$ cat src/rtl/lsu_pkg.sv
// Shared load/store definitions: mem_code values, FSM states, byte-enable
// patterns and the access legality check. Also used by ALU control.
package lsu_pkg;

  // Access size codes produced by ALU control
  localparam logic [2:0] MC_BYTE_S = 3'b001;
  localparam logic [2:0] MC_HALF_S = 3'b010;
  localparam logic [2:0] MC_WORD   = 3'b011;
  localparam logic [2:0] MC_BYTE_U = 3'b101;

  // Byte-enable patterns for lane 0; shifted by the byte offset
  localparam logic [3:0] BE_BYTE = 4'b0001;
  localparam logic [3:0] BE_HALF = 4'b0011;
  localparam logic [3:0] BE_WORD = 4'b1111;

  typedef enum logic [1:0] {
    IDLE = 2'd0,
    REQ  = 2'd1,
    RESP = 2'd2
  } lsu_state_e;

  // A request is legal when the code is defined and the address is
  // naturally aligned for the access size.
  function automatic logic access_legal(input logic [2:0] code, input logic [1:0] lo);
    logic ok;
    ok = 1'b0;
    case (code)
      MC_BYTE_S, MC_BYTE_U: ok = 1'b1;
      MC_HALF_S:            ok = (lo[0] == 1'b0);
      MC_WORD:              ok = (lo == 2'b00);
      default:              ok = 1'b0;
    endcase
    return ok;
  endfunction

endpackage

$ cat src/rtl/lsu_align.sv
// Lane steering for stores and lane selection plus extension for loads.
// Purely combinational. The store side and the load side take separate
// inputs because the store lanes are computed from the live request while
// the load lane comes from the captured request.
module lsu_align
  import lsu_pkg::*;
(
  input  logic [2:0]  st_code,
  input  logic [1:0]  st_lane,
  input  logic [31:0] st_wdata,
  output logic [3:0]  st_be,
  output logic [31:0] st_wdata_steered,
  input  logic [2:0]  ld_code,
  input  logic [1:0]  ld_lane,
  input  logic [31:0] ld_rdata,
  output logic [31:0] ld_result
);

  logic [7:0]  ld_byte_s;
  logic [15:0] ld_half_s;

  // Store side: byte enables and replicated write data
  always_comb begin
    st_be            = 4'b0000;
    st_wdata_steered = 32'h0000_0000;
    case (st_code)
      MC_BYTE_S, MC_BYTE_U: begin
        st_be            = BE_BYTE << st_lane;
        st_wdata_steered = {4{st_wdata[7:0]}};
      end
      MC_HALF_S: begin
        st_be            = BE_HALF << st_lane;
        st_wdata_steered = {2{st_wdata[15:0]}};
      end
      MC_WORD: begin
        st_be            = BE_WORD;
        st_wdata_steered = st_wdata;
      end
      default: begin
        st_be            = 4'b0000;
        st_wdata_steered = 32'h0000_0000;
      end
    endcase
  end

  // Load side: pick the addressed byte/half, then sign- or zero-extend
  always_comb begin
    ld_byte_s = 8'h00;
    ld_half_s = ld_lane[1] ? ld_rdata[31:16] : ld_rdata[15:0];
    case (ld_lane)
      2'd0:    ld_byte_s = ld_rdata[7:0];
      2'd1:    ld_byte_s = ld_rdata[15:8];
      2'd2:    ld_byte_s = ld_rdata[23:16];
      2'd3:    ld_byte_s = ld_rdata[31:24];
      default: ld_byte_s = 8'h00;
    endcase
    case (ld_code)
      MC_BYTE_S: ld_result = {{24{ld_byte_s[7]}}, ld_byte_s};
      MC_BYTE_U: ld_result = {24'h00_0000, ld_byte_s};
      MC_HALF_S: ld_result = {{16{ld_half_s[15]}}, ld_half_s};
      MC_WORD:   ld_result = ld_rdata;
      default:   ld_result = 32'h0000_0000;
    endcase
  end

endmodule

$ cat src/rtl/load_store_unit.sv
// Load/store unit: takes one request at a time from the pipeline, checks
// alignment, drives a single-outstanding data-memory handshake and returns
// the extended load result with a one-cycle done pulse.
// Optional macro LSU_TIMEOUT_EN: aborts a request that waits TIMEOUT_CYCLES
// cycles in REQ without dm_ack and reports it as a fault.
module load_store_unit
  import lsu_pkg::*;
#(
  parameter int TIMEOUT_CYCLES = 255
) (
  input  logic        clk,
  input  logic        rst_n,
  input  logic        start,
  input  logic        is_store,
  input  logic [2:0]  mem_code,
  input  logic [31:0] addr,
  input  logic [31:0] wdata,
  output logic        busy,
  output logic        done,
  output logic        fault,
  output logic [31:0] rdata,
  output logic        dm_req,
  output logic        dm_we,
  output logic [31:0] dm_addr,
  output logic [3:0]  dm_be,
  output logic [31:0] dm_wdata,
  input  logic        dm_ack,
  input  logic [31:0] dm_rdata
);

  lsu_state_e  state_q, state_d;
  logic        busy_q, busy_d;
  logic        done_q, done_d;
  logic        fault_q, fault_d;
  logic [31:0] rdata_q, rdata_d;
  logic        dm_req_q, dm_req_d;
  logic        dm_we_q, dm_we_d;
  logic [31:0] dm_addr_q, dm_addr_d;
  logic [3:0]  dm_be_q, dm_be_d;
  logic [31:0] dm_wdata_q, dm_wdata_d;
  logic [2:0]  code_q, code_d;
  logic [1:0]  lane_q, lane_d;

  logic [3:0]  st_be_s;
  logic [31:0] st_wdata_s;
  logic [31:0] ld_result_s;

`ifdef LSU_TIMEOUT_EN
  localparam int CNT_W = (TIMEOUT_CYCLES > 1) ? $clog2(TIMEOUT_CYCLES) : 1;
  logic [CNT_W-1:0] cnt_q, cnt_d;
`endif

  lsu_align u_align (
    .st_code          (mem_code),
    .st_lane          (addr[1:0]),
    .st_wdata         (wdata),
    .st_be            (st_be_s),
    .st_wdata_steered (st_wdata_s),
    .ld_code          (code_q),
    .ld_lane          (lane_q),
    .ld_rdata         (dm_rdata),
    .ld_result        (ld_result_s)
  );

  // Next-state and next-output logic for the request FSM
  always_comb begin
    state_d    = state_q;
    done_d     = 1'b0;
    fault_d    = 1'b0;
    rdata_d    = rdata_q;
    dm_we_d    = dm_we_q;
    dm_addr_d  = dm_addr_q;
    dm_be_d    = dm_be_q;
    dm_wdata_d = dm_wdata_q;
    code_d     = code_q;
    lane_d     = lane_q;
`ifdef LSU_TIMEOUT_EN
    cnt_d      = cnt_q;
`endif
    case (state_q)
      IDLE: begin
        if (start) begin
          if (access_legal(mem_code, addr[1:0])) begin
            state_d    = REQ;
            dm_we_d    = is_store;
            dm_addr_d  = {addr[31:2], 2'b00};
            dm_be_d    = st_be_s;
            dm_wdata_d = st_wdata_s;
            code_d     = mem_code;
            lane_d     = addr[1:0];
`ifdef LSU_TIMEOUT_EN
            cnt_d      = '0;
`endif
          end else begin
            done_d  = 1'b1;
            fault_d = 1'b1;
          end
        end else begin
          state_d = IDLE;
        end
      end
      REQ: begin
        if (dm_ack) begin
          state_d = RESP;
          done_d  = 1'b1;
          if (!dm_we_q) begin
            rdata_d = ld_result_s;
          end else begin
            rdata_d = rdata_q;
          end
        end else begin
`ifdef LSU_TIMEOUT_EN
          if (cnt_q == CNT_W'(TIMEOUT_CYCLES - 1)) begin
            state_d = RESP;
            done_d  = 1'b1;
            fault_d = 1'b1;
          end else begin
            cnt_d = cnt_q + {{(CNT_W-1){1'b0}}, 1'b1};
          end
`else
          state_d = REQ;
`endif
        end
      end
      RESP: begin
        state_d = IDLE;
      end
      default: begin
        state_d = IDLE;
      end
    endcase
    busy_d   = (state_d != IDLE);
    dm_req_d = (state_d == REQ);
  end

  // State and registered outputs; reset clears everything immediately
  always_ff @(posedge clk or negedge rst_n) begin
    if (!rst_n) begin
      state_q    <= IDLE;
      busy_q     <= 1'b0;
      done_q     <= 1'b0;
      fault_q    <= 1'b0;
      rdata_q    <= 32'h0000_0000;
      dm_req_q   <= 1'b0;
      dm_we_q    <= 1'b0;
      dm_addr_q  <= 32'h0000_0000;
      dm_be_q    <= 4'b0000;
      dm_wdata_q <= 32'h0000_0000;
      code_q     <= 3'b000;
      lane_q     <= 2'b00;
`ifdef LSU_TIMEOUT_EN
      cnt_q      <= '0;
`endif
    end else begin
      state_q    <= state_d;
      busy_q     <= busy_d;
      done_q     <= done_d;
      fault_q    <= fault_d;
      rdata_q    <= rdata_d;
      dm_req_q   <= dm_req_d;
      dm_we_q    <= dm_we_d;
      dm_addr_q  <= dm_addr_d;
      dm_be_q    <= dm_be_d;
      dm_wdata_q <= dm_wdata_d;
      code_q     <= code_d;
      lane_q     <= lane_d;
`ifdef LSU_TIMEOUT_EN
      cnt_q      <= cnt_d;
`endif
    end
  end

  assign busy     = busy_q;
  assign done     = done_q;
  assign fault    = fault_q;
  assign rdata    = rdata_q;
  assign dm_req   = dm_req_q;
  assign dm_we    = dm_we_q;
  assign dm_addr  = dm_addr_q;
  assign dm_be    = dm_be_q;
  assign dm_wdata = dm_wdata_q;

endmodule

$ cat config.mk
export PLATFORM = ihp-sg13g2
export DESIGN_NAME = load_store_unit
export DESIGN_NICKNAME = d
export VERILOG_FILES = /design/src/rtl/lsu_pkg.sv /design/src/rtl/lsu_align.sv /design/src/rtl/load_store_unit.sv
export SDC_FILE = /design/constraint.sdc
export NUM_CORES = 1
export LEC_CHECK = 0
export ABC_AREA = 0
export BUFFER_PORTS_ARGS = -buffer_cell sg13g2_buf_2
export CAP_MARGIN = 20
export CORE_ASPECT_RATIO = 1.5
export CORE_MARGIN = 20
export CORE_UTILIZATION = 26
export DETAILED_ROUTE_END_ITERATION = 10
export GPL_TIMING_DRIVEN = 0
export PLACE_DENSITY = 0.47
export REMOVE_ABC_BUFFERS = 1
export SYNTH_ARGS = -nofsm -noshare
export SYNTH_HDL_FRONTEND = slang
export SYNTH_SLANG_ARGS = --single-unit
$ cat constraint.sdc
create_clock -name clk -period 2.15 [get_ports clk]
set_clock_uncertainty 0.05 [all_clocks]
set_input_delay 0.3225 -clock clk [delete_from_list [all_inputs] [get_ports clk]]
set_output_delay 0.3225 -clock clk [all_outputs]
set_load 0.1 [all_outputs]
Word-level counts from Yosys, hierarchy flattened

Cells that the tools add are included.

Register bits: 110
Memory bits (writable): 0
Output and inout bits: 105
Bits of input ports: 104
Latch bits: 0
Memories: 0
Word-level logic and storage cells: 53
Bits in read-only memories: 0

Add/sub/neg operators: 0
$mul: 0
Divide/modulo/power cells: 0
Multiplexer cells: 17
$lt $le $gt $ge: 0
Shift-type cells: 2
Equal/unequal tests: 13
Bitwise logic cells: 2
Reduce and logical (&&, ||, !) cells: 7

Operators with widths:

| operator                                                           | number |
|---|---|
| 32-bit one-hot mux with 4 select lines                             | 1 |
| 32-bit one-hot mux with 3 select lines                             | 1 |
| 8-bit one-hot mux with 4 select lines                              | 1 |
| 16-bit two-way mux                                                 | 1 |
| 3-bit by 2-bit == test with 1-bit output (second input constant)   | 4 |
| 4-bit one-hot mux with 3 select lines                              | 1 |
| 2-bit by 1-bit == test with 1-bit output (second input constant)   | 3 |
| 3-bit by 1-bit == test with 1-bit output (second input constant)   | 2 |
| 3-bit == test (second input constant)                              | 2 |
| 2-bit zero test                                                    | 3 |
| 1-bit two-way mux                                                  | 6 |
| 2-bit two-way mux                                                  | 3 |
| 3-bit AND reduction                                                | 2 |
| 2-bit == test (second input constant)                              | 2 |
| 2-bit one-hot mux with 2 select lines                              | 1 |
| 1-bit by 2-bit << shifter with 4-bit output (first input constant) | 1 |
| 2-bit by 2-bit << shifter with 4-bit output (first input constant) | 1 |
| 1-bit one-hot mux with 3 select lines                              | 1 |
| 1-bit NOT                                                          | 2 |
| 1-bit one-hot mux with 2 select lines                              | 1 |
| 2-bit nonzero test                                                 | 1 |
| 2-bit OR reduction                                                 | 1 |

Logic depth before layout (Yosys ltp)

Gate-level depths: netlist of run 1.

Depth in word-level cells: 9
Depth in mapped cells: 9
Mapped depth without buffers: 5

Hierarchy

A second synthesis of run 1 with hierarchy kept.

Cell total of the unflattened synthesis: 507
Area total of the unflattened synthesis: 10,412.1 sq um

Modules (own cells, without submodules):

| module          | cells each | seq. area each (sq um) | area each (sq um) | instances |
|---|---|---|---|---|
| load_store_unit | 250        | 5,339.8                | 7,879.9           | 1 |
| lsu_align       | 257        | 0.0                    | 2,532.1           | 1 |

Worst setup path before layout of run 1

OpenSTA, ideal clock, no wires.

Kind: register to register
Start point: reg dm_req (netlist name)
End point: reg rdata_q[21] (netlist: rdata[21])
Stages on the path, launching flop included: 9
Data arrival time: 1,395 ps
Setup slack: 577 ps
Path buffers: 3
Required time: 1,972 ps
Period minus slack after synthesis: 1,573 ps
Path through: dfrbpq_1 > nand3b_1 > nor2_2 > and3_1 > buf_8 > and2_2 > buf_8 > buf_16 > a22oi_1

RTL lines:

| what                 | RTL line               | text |
|---|---|---|
| to (signal assigned) | load_store_unit.sv:159 | `rdata_q <= rdata_d;` |
| to (decl)            | load_store_unit.sv:35  | `logic [31:0] rdata_q, rdata_d;` |

Final worst setup path of run 1

Start point: in mem_code[0]
End point: reg dm_addr_q[15] (netlist: dm_addr[15])

Word-level cells in the longest chain between the ends: 6

RTL lines:

| what                                                                             | RTL line               | text |
|---|---|---|
| from (decl)                                                                      | load_store_unit.sv:15  | `input logic [2:0] mem_code,` |
| 3-bit by 1-bit == test with 1-bit output / 3-bit == test (equally long branches) | lsu_pkg.sv:27          | `case (code)` |
| 2-bit OR reduction                                                               | lsu_pkg.sv:27          |  |
| 1-bit one-hot mux with 3 select lines *                                          | lsu_pkg.sv:27          |  |
| 1-bit two-way mux *                                                              | load_store_unit.sv:82  | `if (start) begin` |
| 1-bit two-way mux *                                                              | load_store_unit.sv:80  | `case (state_q)` |
| 3-bit AND reduction (no source line) *                                           | -                      |  |
| to (signal assigned)                                                             | load_store_unit.sv:162 | `dm_addr_q <= dm_addr_d;` |
| to (decl)                                                                        | load_store_unit.sv:38  | `logic [31:0] dm_addr_q, dm_addr_d;` |

Mark *: on every way between the ends. The rest lies on a longest branch, timed or not. The select of a mux whose other input is x is not followed.
A chain may end at the register's enable or synchronous reset.

==> impl_metrics.prom, run 1 <==
# TYPE chip_impl_metric gauge
chip_impl_metric{name="clk_latency",unit="ns"} 0.30
chip_impl_metric{name="post-cts-setup-buffer-count",unit=""} 0
chip_impl_info{name="slowest_stage",value="sg13g2_buf_1"} 1
chip_impl_metric{name="multiInputGateArea",unit="um2"} 3120
chip_impl_metric{name="vias",unit=""} 4269
chip_impl_metric{name="grt_start_max_net_pins",unit=""} 17
chip_impl_info{name="grt_busiest_layer",value="Metal2"} 1
chip_impl_metric{name="max_cap_violation_count",unit=""} 0
chip_impl_metric{name="post-route-drc-count",unit=""} 0
chip_impl_metric{name="synthesis_warnings",unit=""} 1
chip_impl_metric{name="io_buffer_count",unit=""} 206
chip_impl_metric{name="tightest_slew",unit="ns"} 0.313
chip_impl_metric{name="report.final.slew_viol_count",unit=""} 0
chip_impl_metric{name="first_global_vias",unit=""} 4582
chip_impl_info{name="clock-root-buffer",value="sg13g2_buf_8"} 1
chip_impl_metric{name="worst_ep_required_time",unit="ns"} 2.29
chip_impl_metric{name="grt_use_metal2",unit=""} 0.161
chip_impl_metric{name="seq_area_frac_synth",unit=""} 0.592
chip_impl_metric{name="sequential_cell_area",unit="um2"} 5340
chip_impl_info{name="critPathLaunchType",value="input pin"} 1
chip_impl_metric{name="io_pins",unit=""} 209
chip_impl_metric{name="drt_first_iter_violations",unit=""} 236
chip_impl_metric{name="vias_per_cell",unit=""} 6.06
chip_impl_metric{name="tap_cells",unit=""} 0
chip_impl_metric{name="fp.dieH",unit="um"} 268
chip_impl_metric{name="cts_buffer_depth",unit=""} 2
chip_impl_metric{name="fraction_of_layout_cells_with_a_size_suffix_above_1",unit=""} 0.325
chip_impl_metric{name="dieArea",unit="um2"} 51500
chip_impl_metric{name="placement_rows",unit=""} 59
chip_impl_metric{name="clock.fmax",unit="MHz"} 506
chip_impl_metric{name="power_density",unit="nW/um2"} 778
chip_impl_metric{name="grt_pass1_wl",unit="um"} 36600
chip_impl_metric{name="final_critical_path_setup_slack",unit="ns"} 0.173
chip_impl_metric{name="finalCritPeriodShare",unit=""} 0.920
chip_impl_info{name="critical_path.top_delay_family",value="buffers and inverters"} 1
chip_impl_metric{name="firstDrtPassIters",unit=""} 4
chip_impl_metric{name="post-route-min-period",unit="ns"} 1.98
chip_impl_metric{name="syn_area",unit="um2"} 9020
chip_impl_info{name="crit_path_end_kind",value="flip-flop"} 1
chip_impl_metric{name="clk_pin_slew",unit="ns"} 0.03
chip_impl_metric{name="die_width",unit="um"} 192
chip_impl_metric{name="route.detailed.wl_per_inst",unit="um"} 36.4
chip_impl_metric{name="final_core_utilization",unit=""} 0.346
chip_impl_metric{name="place_worst_setup_slack",unit="ns"} -0.669
chip_impl_metric{name="dp.final_hpwl",unit="um"} 21200
chip_impl_metric{name="cts.sink_count",unit=""} 109
chip_impl_metric{name="core_area",unit="um2"} 33800
chip_impl_metric{name="syn_avg_cell_area",unit="um2"} 19.9
chip_impl_metric{name="ir_drop",unit="mV"} 7.93
chip_impl_metric{name="fill_cells",unit=""} 2198
chip_impl_info{name="grt_setup_unrepaired",value="no"} 1
chip_impl_metric{name="num-nets-final",unit=""} 807
chip_impl_metric{name="cell_area_after_placement",unit="um2"} 10900
chip_impl_info{name="cts_tree",value="built"} 1
chip_impl_metric{name="track_usage",unit=""} 0.0665
chip_impl_metric{name="globalplace.congestion",unit=""} 0.594
chip_impl_metric{name="globalRouteOverflowTotal",unit=""} 0
chip_impl_metric{name="drt_antenna_net_count",unit=""} 0
chip_impl_metric{name="ys_types",unit=""} 27
chip_impl_metric{name="start_util",unit=""} 0.267
chip_impl_metric{name="cp_data_arrival_time",unit="ns"} 2.12
chip_impl_metric{name="clock_tree.htree_level_count",unit=""} 4
chip_impl_info{name="criticalPathCategory",value="input pin to flip-flop"} 1
chip_impl_metric{name="timing.final.hold_violations",unit=""} 0
chip_impl_metric{name="static-leakage-power",unit="uW"} 1.45
chip_impl_info{name="violations",value="fanout limit"} 1
chip_impl_metric{name="postCtsHoldBufs",unit=""} 0
chip_impl_metric{name="path_max_fanout",unit=""} 8
chip_impl_metric{name="worst_rel_slew_slack",unit=""} 0.875
chip_impl_metric{name="grt_util_metal3",unit=""} 0.109
chip_impl_metric{name="antennaDiodeCount",unit=""} 0
chip_impl_metric{name="setup_violations",unit=""} 0
chip_impl_metric{name="routed_wire_length",unit="um"} 25600
chip_impl_info{name="worstHoldPathType",value="input pin to flip-flop"} 1
chip_impl_metric{name="cts_inserted_buffers",unit=""} 17
chip_impl_metric{name="critPathBufInv",unit=""} 8
chip_impl_info{name="cp_cell_sequence",value="buf_2, buf_2, nor2b_1, buf_2, buf_1, o21ai_1, buf_1, buf_1, buf_1, buf_2, mux2_1"} 1
chip_impl_metric{name="netlist_instances",unit=""} 454
chip_impl_metric{name="max_fanout_violation_count",unit=""} 1
chip_impl_metric{name="synth-seq-cells",unit=""} 109
chip_impl_metric{name="gr_util_metal4",unit=""} 0.00128
chip_impl_metric{name="worst_path_largest_cell_delay",unit="ns"} 0.23
chip_impl_metric{name="antenna_found_initial",unit=""} 0
chip_impl_metric{name="finalInstanceArea",unit="um2"} 11700
chip_impl_info{name="outcome",value="finished with violations"} 1
chip_impl_metric{name="syn_to_final_growth",unit="%"} 29.9
chip_impl_metric{name="fin_setup_tns",unit="ns"} 0
==> repair_timing <==
action,in CTS,in global routing
resized for setup,2,2
endpoints found under the setup margin,56,34
endpoints found under the hold margin,0,0
==> where the power goes <==
| part | switching [uW] | internal (uW) |
|---|---|---|
| sequential | 227 | 3610 |
| clock | 605 | 1120 |
| combinational | 2800 | 758 |
| total | 3630 | 5480 |
==> layout by cell type (no fill, tap or decap), drive strengths merged <==
cell,synthesis,final
a21o,2,2
a21oi,18,18
a221oi,8,8
a22oi,48,48
and2,12,12
and3,1,1
buf,37,283
dfrbpq,109,109
inv,29,32
mux2,64,64
nand2,52,52
nand2b,6,6
nand3,2,2
nand3b,1,1
nand4,1,1
nor2,20,20
nor2b,8,8
nor3,2,2
o21ai,31,31
or2,2,2
tielo,1,2
==> cell families (layout without fill, tap and decap cells) <==
kind of cell,Yosys count,count (layout),share of synthesized area
multiplexers,64,64,0.129
buffers and inverters,66,315,0.0608
AND/OR/NAND/NOR,107,107,0.0948
other,1,2,0.000805
AO/OA/AOI/OAI,107,107,0.123
flip-flops,109,109,0.592
==> synthesized netlist by cell type, drive strengths merged <==
master | instances | share of area
a21o | 2 | 0.0028
nor2b | 8 | 0.0080
and2 | 12 | 0.012
a22oi | 48 | 0.058
dfrbpq | 109 | 0.59
nand4 | 1 | 0.0012
or2 | 2 | 0.0020
a21oi | 18 | 0.018
nor2 | 20 | 0.016
nand2b | 6 | 0.0060
mux2 | 64 | 0.13
nand3 | 2 | 0.0020
tielo | 1 | 0.00080
o21ai | 31 | 0.031
nand2 | 52 | 0.042
nor3 | 2 | 0.0020
a221oi | 8 | 0.013
buf | 37 | 0.043
inv | 29 | 0.018
and3 | 1 | 0.0014
nand3b | 1 | 0.0014
==> final timing paths <==
path                                          startpoint                        to  slack (ns)  cells past startpoint
worst min-delay path                              dm_ack          dm_req$_DFF_PN0_        0.13                      2
worst max-delay path                         mem_code[0]   dm_addr[15]$_DFFE_PN0P_        0.17                     11
max in group asynchronous                          rst_n      rdata[4]$_DFFE_PN0P_        0.79                      6
min in group asynchronous                          rst_n     rdata[31]$_DFFE_PN0P_        0.44                      3
worst min register to register  dm_wdata[26]$_DFFE_PN0P_  dm_wdata[26]$_DFFE_PN0P_        0.23                      2
worst max register to register          dm_req$_DFF_PN0_     rdata[27]$_DFFE_PN0P_        0.22                      8
==> routing by layer <==
layer,wire length [um],share of wire
Metal4,595,0.023
Metal3,12100,0.47
Metal2,13000,0.51
Metal5,0,0
==> registers in the layout (all words and copies together), names as in the netlist <==
name / count
dm_wdata: 32
rdata: 32
dm_addr: 30
dm_be: 4
code_q: 3
lane_q: 2
busy: 1
dm_req: 1
dm_we: 1
done: 1
fault: 1
state_q: 1
==> through the flow <==
step / std cells / hold WS [ns] / total power, uW
2_1_floorplan: 418 / 0.258 / 6600
3_3_place_gp: 624 / 0.222 / 7460
3_5_place_dp: 685 / 0.227 / 7440
4_1_cts: 704 / 0.0914 / 9200
5_1_grt: 704 / 0.0694 / 9440
6_report: 704 / 0.127 / 9120
==> area by class of cell <==
| class | instances | share of cell area |
|---|---|---|
| flip-flops and latches | 109 | 0.456 |
| multi-input cells | 278 | 0.267 |
| repair buffers | 266 | 0.197 |
| clock buffers | 17 | 0.0640 |
| inverters | 29 | 0.0135 |
| clock inverters | 3 | 0.00139 |
| tie cells | 2 | 0.00124 |
Note: power is estimated with default switching activity, not from simulation.
==> run 2, diff against run 1 <==
Settings changed: PLACE_DENSITY 0.47 to 0.46, SYNTH_HIERARCHICAL from default to 1.
==> run 2 against run 1 <==
  * The run still ends with fanout limit unresolved
  * Via count up 5.5%
  * Die area up 13%
  * Critical path depth down 1
  * Critical endpoint is now dm_wdata[4]$_DFFE_PN0P_
  * Routed wire length up 9.7%
  * Final area up 10%
  * Utilization down 1.9 points
  * Synthesized cell count up 12%
  * Area after synthesis up 15%
  * Largest power group unchanged
==> impl_metrics.prom, run 2 <==
# TYPE chip_impl_metric gauge
chip_impl_info{name="clock-root-buffer",value="sg13g2_buf_8"} 1
chip_impl_metric{name="first_global_vias",unit=""} 5053
chip_impl_metric{name="post_cts_resize_count",unit=""} 0
chip_impl_metric{name="clock.fmax",unit="MHz"} 529
chip_impl_metric{name="syn_avg_cell_area",unit="um2"} 20.5
chip_impl_metric{name="worst_path_largest_cell_delay",unit="ns"} 0.25
chip_impl_metric{name="start_util",unit=""} 0.264
chip_impl_metric{name="post-cts-setup-buffer-count",unit=""} 0
chip_impl_info{name="rr_startpoint",value="code_q[0]$_DFFE_PN0P_"} 1
chip_impl_metric{name="cts.sink_count",unit=""} 109
chip_impl_metric{name="dp.final_hpwl",unit="um"} 23200
chip_impl_metric{name="cell_area_after_placement",unit="um2"} 12100
chip_impl_metric{name="setup_violations",unit=""} 0
chip_impl_metric{name="finalHoldWorstSlack",unit="ns"} 0.118
chip_impl_info{name="cts_tree",value="built"} 1
chip_impl_metric{name="finalInstanceArea",unit="um2"} 12900
chip_impl_metric{name="num-nets-final",unit=""} 871
chip_impl_info{name="criticalPathCategory",value="input pin to flip-flop"} 1
chip_impl_metric{name="seq_area_frac_synth",unit=""} 0.513
chip_impl_metric{name="cts_buffer_depth",unit=""} 2
chip_impl_info{name="cp_cell_sequence",value="buf_2, buf_1, buf_1, inv_1, buf_1, nor2_2, buf_1, nand2b_2, and2_1, mux2_1"} 1
chip_impl_metric{name="io_pins",unit=""} 209
chip_impl_info{name="crit_path_end_kind",value="flip-flop"} 1
chip_impl_metric{name="antenna_found_initial",unit=""} 0
chip_impl_metric{name="tightest_slew",unit="ns"} 0.488
chip_impl_metric{name="grt_use_metal2",unit=""} 0.153
chip_impl_metric{name="power_density",unit="nW/um2"} 716
chip_impl_info{name="critPathLaunchType",value="input pin"} 1
chip_impl_metric{name="fraction_of_layout_cells_with_a_size_suffix_above_1",unit=""} 0.315
chip_impl_metric{name="worst_ep_required_time",unit="ns"} 2.27
chip_impl_metric{name="cp_data_arrival_time",unit="ns"} 2.01
chip_impl_info{name="grt_setup_unrepaired",value="no"} 1
chip_impl_metric{name="gr_util_metal4",unit=""} 0.00190
chip_impl_metric{name="synthesis_warnings",unit=""} 4
chip_impl_metric{name="max_fanout_violation_count",unit=""} 1
chip_impl_info{name="grt_busiest_layer",value="Metal2"} 1
chip_impl_info{name="slowest_stage",value="sg13g2_buf_1"} 1
chip_impl_info{name="final_common_cell",value="sg13g2_buf_2"} 1
chip_impl_metric{name="clock_tree.htree_level_count",unit=""} 4
chip_impl_metric{name="firstDrtPassIters",unit=""} 4
chip_impl_metric{name="syn_to_final_growth",unit="%"} 24.0
chip_impl_info{name="synthTopCellsByCount",value="121 x sg13g2_mux2_1, 109 x sg13g2_dfrbpq_1, 38 x sg13g2_nand2b_1, 27 x sg13g2_inv_1, 24 x sg13g2_nand2_1"} 1
chip_impl_metric{name="r2r_setup_slack",unit="ns"} 0.26
chip_impl_metric{name="timing.final.hold_violations",unit=""} 0
chip_impl_metric{name="ys_types",unit=""} 31
chip_impl_metric{name="worst_rel_slew_slack",unit=""} 0.805
chip_impl_info{name="startpoint",value="mem_code[0]"} 1
chip_impl_info{name="netlist_top_cells_area",value="sg13g2_dfrbpq_1 51%, sg13g2_mux2_1 21%, sg13g2_buf_16 3.5%, sg13g2_nand2b_1 3.3%, sg13g2_a22oi_1 2.1%"} 1
chip_impl_info{name="outcome",value="finished with violations"} 1
chip_impl_metric{name="tap_cells",unit=""} 0
chip_impl_info{name="final_cell_mix",value="206 x sg13g2_buf_2, 121 x sg13g2_mux2_1, 109 x sg13g2_dfrbpq_1"} 1
chip_impl_info{name="leading_cell_type_by_number_of_instances_after_synthesis",value="sg13g2_mux2_1"} 1
chip_impl_metric{name="grt_pass1_wl",unit="um"} 40900
chip_impl_metric{name="route.detailed.wl_per_inst",unit="um"} 36.6
chip_impl_metric{name="final_core_utilization",unit=""} 0.327
chip_impl_info{name="cpMostUsedCell",value="sg13g2_buf_1"} 1
chip_impl_metric{name="timing.hold.worst_path_depth",unit=""} 2
chip_impl_metric{name="clk_pin_slew",unit="ns"} 0.03
chip_impl_info{name="critical_path.top_delay_family",value="buffers and inverters"} 1
chip_impl_metric{name="place_worst_setup_slack",unit="ns"} -0.250
chip_impl_info{name="worstHoldPathType",value="input pin to flip-flop"} 1
chip_impl_metric{name="report.final.slew_viol_count",unit=""} 0
chip_impl_metric{name="clk_latency",unit="ns"} 0.31
chip_impl_metric{name="grt_util_metal3",unit=""} 0.108
chip_impl_metric{name="dieArea",unit="um2"} 58000
chip_impl_metric{name="path_max_fanout",unit=""} 8
chip_impl_metric{name="critPathBufInv",unit=""} 6
chip_impl_metric{name="grt_start_max_net_pins",unit=""} 17
chip_impl_metric{name="cts_inserted_buffers",unit=""} 17
chip_impl_metric{name="postCtsHoldBufs",unit=""} 0
chip_impl_metric{name="globalplace.congestion",unit=""} 0.590
chip_impl_metric{name="antennaDiodeCount",unit=""} 0
chip_impl_metric{name="netlist_instances",unit=""} 507
chip_impl_metric{name="fp.dieH",unit="um"} 285
chip_impl_metric{name="syn_area",unit="um2"} 10400
chip_impl_metric{name="cp_num_cells",unit=""} 10
chip_impl_metric{name="vias",unit=""} 4502
chip_impl_metric{name="core_area",unit="um2"} 39500
chip_impl_metric{name="post-route-drc-count",unit=""} 0
chip_impl_metric{name="drt_antenna_net_count",unit=""} 0
chip_impl_metric{name="die_width",unit="um"} 203
chip_impl_metric{name="drt_first_iter_violations",unit=""} 213
chip_impl_metric{name="max_cap_violation_count",unit=""} 0
chip_impl_info{name="crit_end",value="dm_wdata[4]$_DFFE_PN0P_"} 1
chip_impl_metric{name="synth_top_area_frac",unit=""} 0.513
chip_impl_metric{name="vias_per_cell",unit=""} 5.86
chip_impl_metric{name="finalCritPeriodShare",unit=""} 0.879
chip_impl_metric{name="synth-seq-cells",unit=""} 109
chip_impl_info{name="violations",value="fanout limit"} 1
chip_impl_metric{name="final_critical_path_setup_slack",unit="ns"} 0.260
chip_impl_metric{name="io_buffer_count",unit=""} 206
chip_impl_metric{name="globalRouteOverflowTotal",unit=""} 0
chip_impl_info{name="worstReg2RegEnd",value="rdata[16]$_DFFE_PN0P_"} 1
chip_impl_metric{name="rr_worst_depth",unit=""} 9
chip_impl_metric{name="placement_rows",unit=""} 64
chip_impl_metric{name="post-route-min-period",unit="ns"} 1.89
chip_impl_metric{name="static-leakage-power",unit="uW"} 1.74
chip_impl_info{name="dominantRegCellSynth",value="sg13g2_dfrbpq_1"} 1
chip_impl_info{name="synth_top_area_cell",value="sg13g2_dfrbpq_1"} 1
chip_impl_metric{name="ir_drop",unit="mV"} 4.56
chip_impl_metric{name="track_usage",unit=""} 0.0646
chip_impl_metric{name="routed_wire_length",unit="um"} 28100
-- run 2: cell types whose count changed in the layout (fill, tap and decap cells not counted), moves of 10 or more --
cell / change
sg13g2_nor2b_1: +15
sg13g2_o21ai_1: -14
sg13g2_a22oi_1: -28
sg13g2_nand2b_1: +31
sg13g2_a21oi_2: +10
sg13g2_nor2_1: -12
sg13g2_mux2_1: +57
sg13g2_a21o_1: +11
sg13g2_buf_1: +12
sg13g2_nand2_1: -28
-- run 2: worst min path at each step --
stage,start,endpoint,slack [ns]
after floorplan,lane_q[0]$_DFFE_PN0P_,lane_q[0]$_DFFE_PN0P_,0.28
after global placement,dm_wdata[4]$_DFFE_PN0P_,dm_wdata[4]$_DFFE_PN0P_,0.26
after detailed placement,rdata[2]$_DFFE_PN0P_,rdata[2]$_DFFE_PN0P_,0.26
after CTS,dm_ack,state_q[0]$_DFF_PN0_,0.09
after global routing,dm_ack,state_q[0]$_DFF_PN0_,0.04
final,dm_ack,state_q[0]$_DFF_PN0_,0.12
-- run 2: logic make-up after synthesis --
family                 count (synthesis)  synth area share
buffers and inverters                 61            0.0756
AND/OR/NAND/NOR                      130             0.111
multiplexers                         121             0.211
flip-flops                           109             0.513
other                                  1          0.000697
AO/OA/AOI/OAI                         84            0.0874
XOR/XNOR                               1           0.00139
-- run 2: routing by layer --
layer,wire length (um),part of all wire
Metal2,14000,0.50
Metal3,13400,0.48
Metal4,760,0.027
Metal5,0,0
-- run 2: where the power goes --
part / internal (uW) / switching [uW]
Sequential: 3600 / 226
Clock: 1120 / 591
Combinational: 931 / 2770
Total: 5650 / 3590
-- run 2: metrics by stage --
| step | setup TNS, ns | std cells | power [uW] |
|---|---|---|---|
| final | 0 | 768 | 9250 |
| after global placement | -59.70 | 680 | 7570 |
| after CTS | 0 | 768 | 9350 |
| after global routing | 0 | 768 | 9600 |
| after floorplan | -10.62 | 474 | 6680 |
| after detailed placement | -3.98 | 748 | 7600 |
-- run 2: cell type report --
type / instances / area, um2
flip-flops and latches: 109 / 5340
tie cells: 2 / 14.5
multi-input cells: 336 / 4280
fillers: 2597 / 26600
clock inverters: 3 / 16.3
clock buffers: 17 / 749
repair buffers: 274 / 2360
inverters: 27 / 147
==> run 3, diff against run 2 <==
Settings changed: CTS_BUF_LIST from default to sg13g2_buf_8.
==> run 3 against run 2 <==
  * The run still ends with fanout limit unresolved
  * Register-to-register slack better by 0.02 ns
  * Critical path type is now flip-flop to flip-flop
  * Cell count unchanged
  * Global-route usage about the same
  * Count of clock-buffer cells in the layout unchanged
  * First-iteration DRC count increased by 5.6%
  * Sequential share of layout area increased by 1.1 points
  * Highest routed layer unchanged
  * Fmax up 1.1%
==> impl_metrics.prom, run 3 (synthesis results as in run 2) <==
# TYPE chip_impl_metric gauge
chip_impl_metric{name="io_pins",unit=""} 209
chip_impl_metric{name="rr_worst_depth",unit=""} 9
chip_impl_metric{name="tap_cells",unit=""} 0
chip_impl_info{name="clock-root-buffer",value="sg13g2_buf_8"} 1
chip_impl_info{name="critPathLaunchType",value="flip-flop"} 1
chip_impl_metric{name="static-leakage-power",unit="uW"} 1.75
chip_impl_metric{name="post-route-min-period",unit="ns"} 1.87
chip_impl_info{name="worstReg2RegEnd",value="rdata[19]$_DFFE_PN0P_"} 1
chip_impl_metric{name="post-route-drc-count",unit=""} 0
chip_impl_metric{name="power_density",unit="nW/um2"} 686
chip_impl_metric{name="clock.fmax",unit="MHz"} 535
chip_impl_metric{name="fp.dieH",unit="um"} 285
chip_impl_metric{name="globalplace.congestion",unit=""} 0.590
chip_impl_metric{name="cp_data_arrival_time",unit="ns"} 1.94
chip_impl_metric{name="die_width",unit="um"} 203
chip_impl_metric{name="design_power_total",unit="uW"} 8620
chip_impl_metric{name="tightest_slew",unit="ns"} 0.491
chip_impl_metric{name="postCtsHoldBufs",unit=""} 0
chip_impl_metric{name="vias",unit=""} 4524
chip_impl_metric{name="setup_violations",unit=""} 0
chip_impl_metric{name="fraction_of_layout_cells_with_a_size_suffix_above_1",unit=""} 0.318
chip_impl_metric{name="max_fanout_violation_count",unit=""} 1
chip_impl_metric{name="syn_to_final_growth",unit="%"} 20.7
chip_impl_metric{name="globalRouteOverflowTotal",unit=""} 0
chip_impl_metric{name="drt_antenna_net_count",unit=""} 0
chip_impl_metric{name="max_cap_violation_count",unit=""} 0
chip_impl_metric{name="num-nets-final",unit=""} 871
chip_impl_metric{name="grt_pass1_wl",unit="um"} 40900
chip_impl_info{name="crit_end",value="rdata[19]$_DFFE_PN0P_"} 1
chip_impl_metric{name="finalCritPeriodShare",unit=""} 0.870
chip_impl_info{name="cpMostUsedCell",value="sg13g2_buf_1"} 1
chip_impl_metric{name="route.detailed.wl_per_inst",unit="um"} 36.7
chip_impl_metric{name="clk_pin_slew",unit="ns"} 0.04
chip_impl_metric{name="ir_drop",unit="mV"} 6.19
chip_impl_metric{name="metal3RoutedLength",unit="um"} 13400
chip_impl_metric{name="timing.final.hold_violations",unit=""} 0
chip_impl_metric{name="detail_route.wirelength.metal2",unit="um"} 14400
chip_impl_metric{name="finalHoldWorstSlack",unit="ns"} 0.189
chip_impl_metric{name="antenna_found_initial",unit=""} 0
chip_impl_metric{name="start_util",unit=""} 0.264
chip_impl_metric{name="dieArea",unit="um2"} 58000
chip_impl_info{name="criticalPathCategory",value="flip-flop to flip-flop"} 1
chip_impl_info{name="crit_path_end_kind",value="flip-flop"} 1
chip_impl_info{name="worstHoldPathType",value="input pin to flip-flop"} 1
chip_impl_metric{name="report.final.slew_viol_count",unit=""} 0
chip_impl_metric{name="worst_path_largest_cell_delay",unit="ns"} 0.22
chip_impl_metric{name="vias_per_cell",unit=""} 5.89
chip_impl_info{name="grt_setup_unrepaired",value="no"} 1
chip_impl_metric{name="worst_ep_required_time",unit="ns"} 2.22
chip_impl_info{name="cts_tree",value="built"} 1
chip_impl_metric{name="path_max_fanout",unit=""} 8
chip_impl_metric{name="cts_inserted_buffers",unit=""} 17
chip_impl_metric{name="core_area",unit="um2"} 39500
chip_impl_metric{name="drt_first_iter_violations",unit=""} 225
chip_impl_info{name="startpoint",value="code_q[0]$_DFFE_PN0P_"} 1
chip_impl_metric{name="io_buffer_count",unit=""} 206
chip_impl_metric{name="cts.sink_count",unit=""} 109
chip_impl_metric{name="placement_rows",unit=""} 64
chip_impl_metric{name="first_global_vias",unit=""} 5060
chip_impl_info{name="outcome",value="finished with violations"} 1
chip_impl_metric{name="dp.final_hpwl",unit="um"} 23200
chip_impl_metric{name="r2r_setup_slack",unit="ns"} 0.28
chip_impl_metric{name="grt_start_max_net_pins",unit=""} 17
chip_impl_metric{name="worst_rel_slew_slack",unit=""} 0.804
chip_impl_info{name="rr_startpoint",value="code_q[0]$_DFFE_PN0P_"} 1
chip_impl_metric{name="clock_tree.htree_level_count",unit=""} 4
chip_impl_info{name="final_common_cell",value="sg13g2_buf_2"} 1
chip_impl_metric{name="cts_buffer_depth",unit=""} 2
chip_impl_metric{name="metal4WireLength",unit="um"} 395
chip_impl_info{name="cp_cell_sequence",value="buf_1, buf_1, nor2b_2, and2_1, a22oi_1, buf_1, buf_1, a21oi_1, mux2_1"} 1
chip_impl_metric{name="routed_wire_length",unit="um"} 28200
chip_impl_info{name="final_cell_mix",value="208 x sg13g2_buf_2, 121 x sg13g2_mux2_1, 109 x sg13g2_dfrbpq_1"} 1
chip_impl_info{name="slowest_stage",value="sg13g2_and2_1"} 1
chip_impl_metric{name="firstDrtPassIters",unit=""} 4
chip_impl_info{name="violations",value="fanout limit"} 1
chip_impl_metric{name="track_usage",unit=""} 0.0647
chip_impl_metric{name="antennaDiodeCount",unit=""} 0
chip_impl_metric{name="clk_latency",unit="ns"} 0.24
## run 3: changes by cell type in the layout (fill, tap and decap cells not counted)
cell,previous run,this run
sg13g2_buf_2,206,208
sg13g2_buf_8,1,17
sg13g2_buf_1,68,66
sg13g2_buf_16,16,0
## run 3: timing repair
action | CTS | global route
gates resized for setup | 0 | 3
endpoints found under the setup margin | 0 | 10
setup buffers | 0 | 0
## run 3: metrics by stage
step | cells | TNS, ns | cell area (um2) | setup slack, ns | utilization
detailed placement | 748 | -3.98 | 12100 | -0.250 | 0.308
floorplan | 474 | -10.62 | 9780 | -0.152 | -
global placement | 680 | -59.70 | 11600 | -0.797 | 0.295
CTS | 768 | 0 | 12600 | 0.0369 | 0.318
global route | 768 | 0 | 12600 | 0.0606 | 0.318
finish | 768 | 0 | 12600 | 0.280 | 0.318
## run 3: worst min path at each step
stage | from | endpoint | cells past startpoint
4_1_cts | dm_ack | state_q[0]$_DFF_PN0_ | 2
3_3_place_gp | dm_wdata[4]$_DFFE_PN0P_ | dm_wdata[4]$_DFFE_PN0P_ | 1
5_1_grt | dm_ack | state_q[0]$_DFF_PN0_ | 2
2_1_floorplan | lane_q[0]$_DFFE_PN0P_ | lane_q[0]$_DFFE_PN0P_ | 1
3_5_place_dp | rdata[2]$_DFFE_PN0P_ | rdata[2]$_DFFE_PN0P_ | 1
6_report | dm_ack | state_q[0]$_DFF_PN0_ | 2
## run 3: power breakdown
part	switching (uW)	total, uW	internal, uW
Clock	505	1090	582
Combinational	2780	3710	931
Sequential	225	3820	3600
Total	3510	8620	5110
## run 3: area by class of cell
class                           instances  area (um2)
Clock buffer                           17         401
Clock inverter                          3        16.3
Fill cell                            2628       26900
Inverter                               27         147
Multi-Input combinational cell        336        4280
Sequential cell                       109        5340
Tie cell                                2        14.5
Timing Repair Buffer                  274        2370
## run 3: metal layers
metal | vias to the layer above | share of wire | GRT usage
Metal1 | 2344 | - | -
Metal2 | 2128 | 0.51 | 0.154
Metal3 | 52 | 0.47 | 0.108
Metal4 | 0 | 0.014 | 0.00190
Metal5 | - | 0 | 0
## run 3: critical path, delay by kind of cell, from the launching register on
| kind | cells | cell delay (ns) |
|---|---|---|
| buffers and inverters | 4 | 0.75 |
| flip-flops | 1 | 0.21 |
| multiplexers | 1 | 0.10 |
| AND/OR/NAND/NOR | 2 | 0.40 |
| AO/OA/AOI/OAI | 2 | 0.26 |
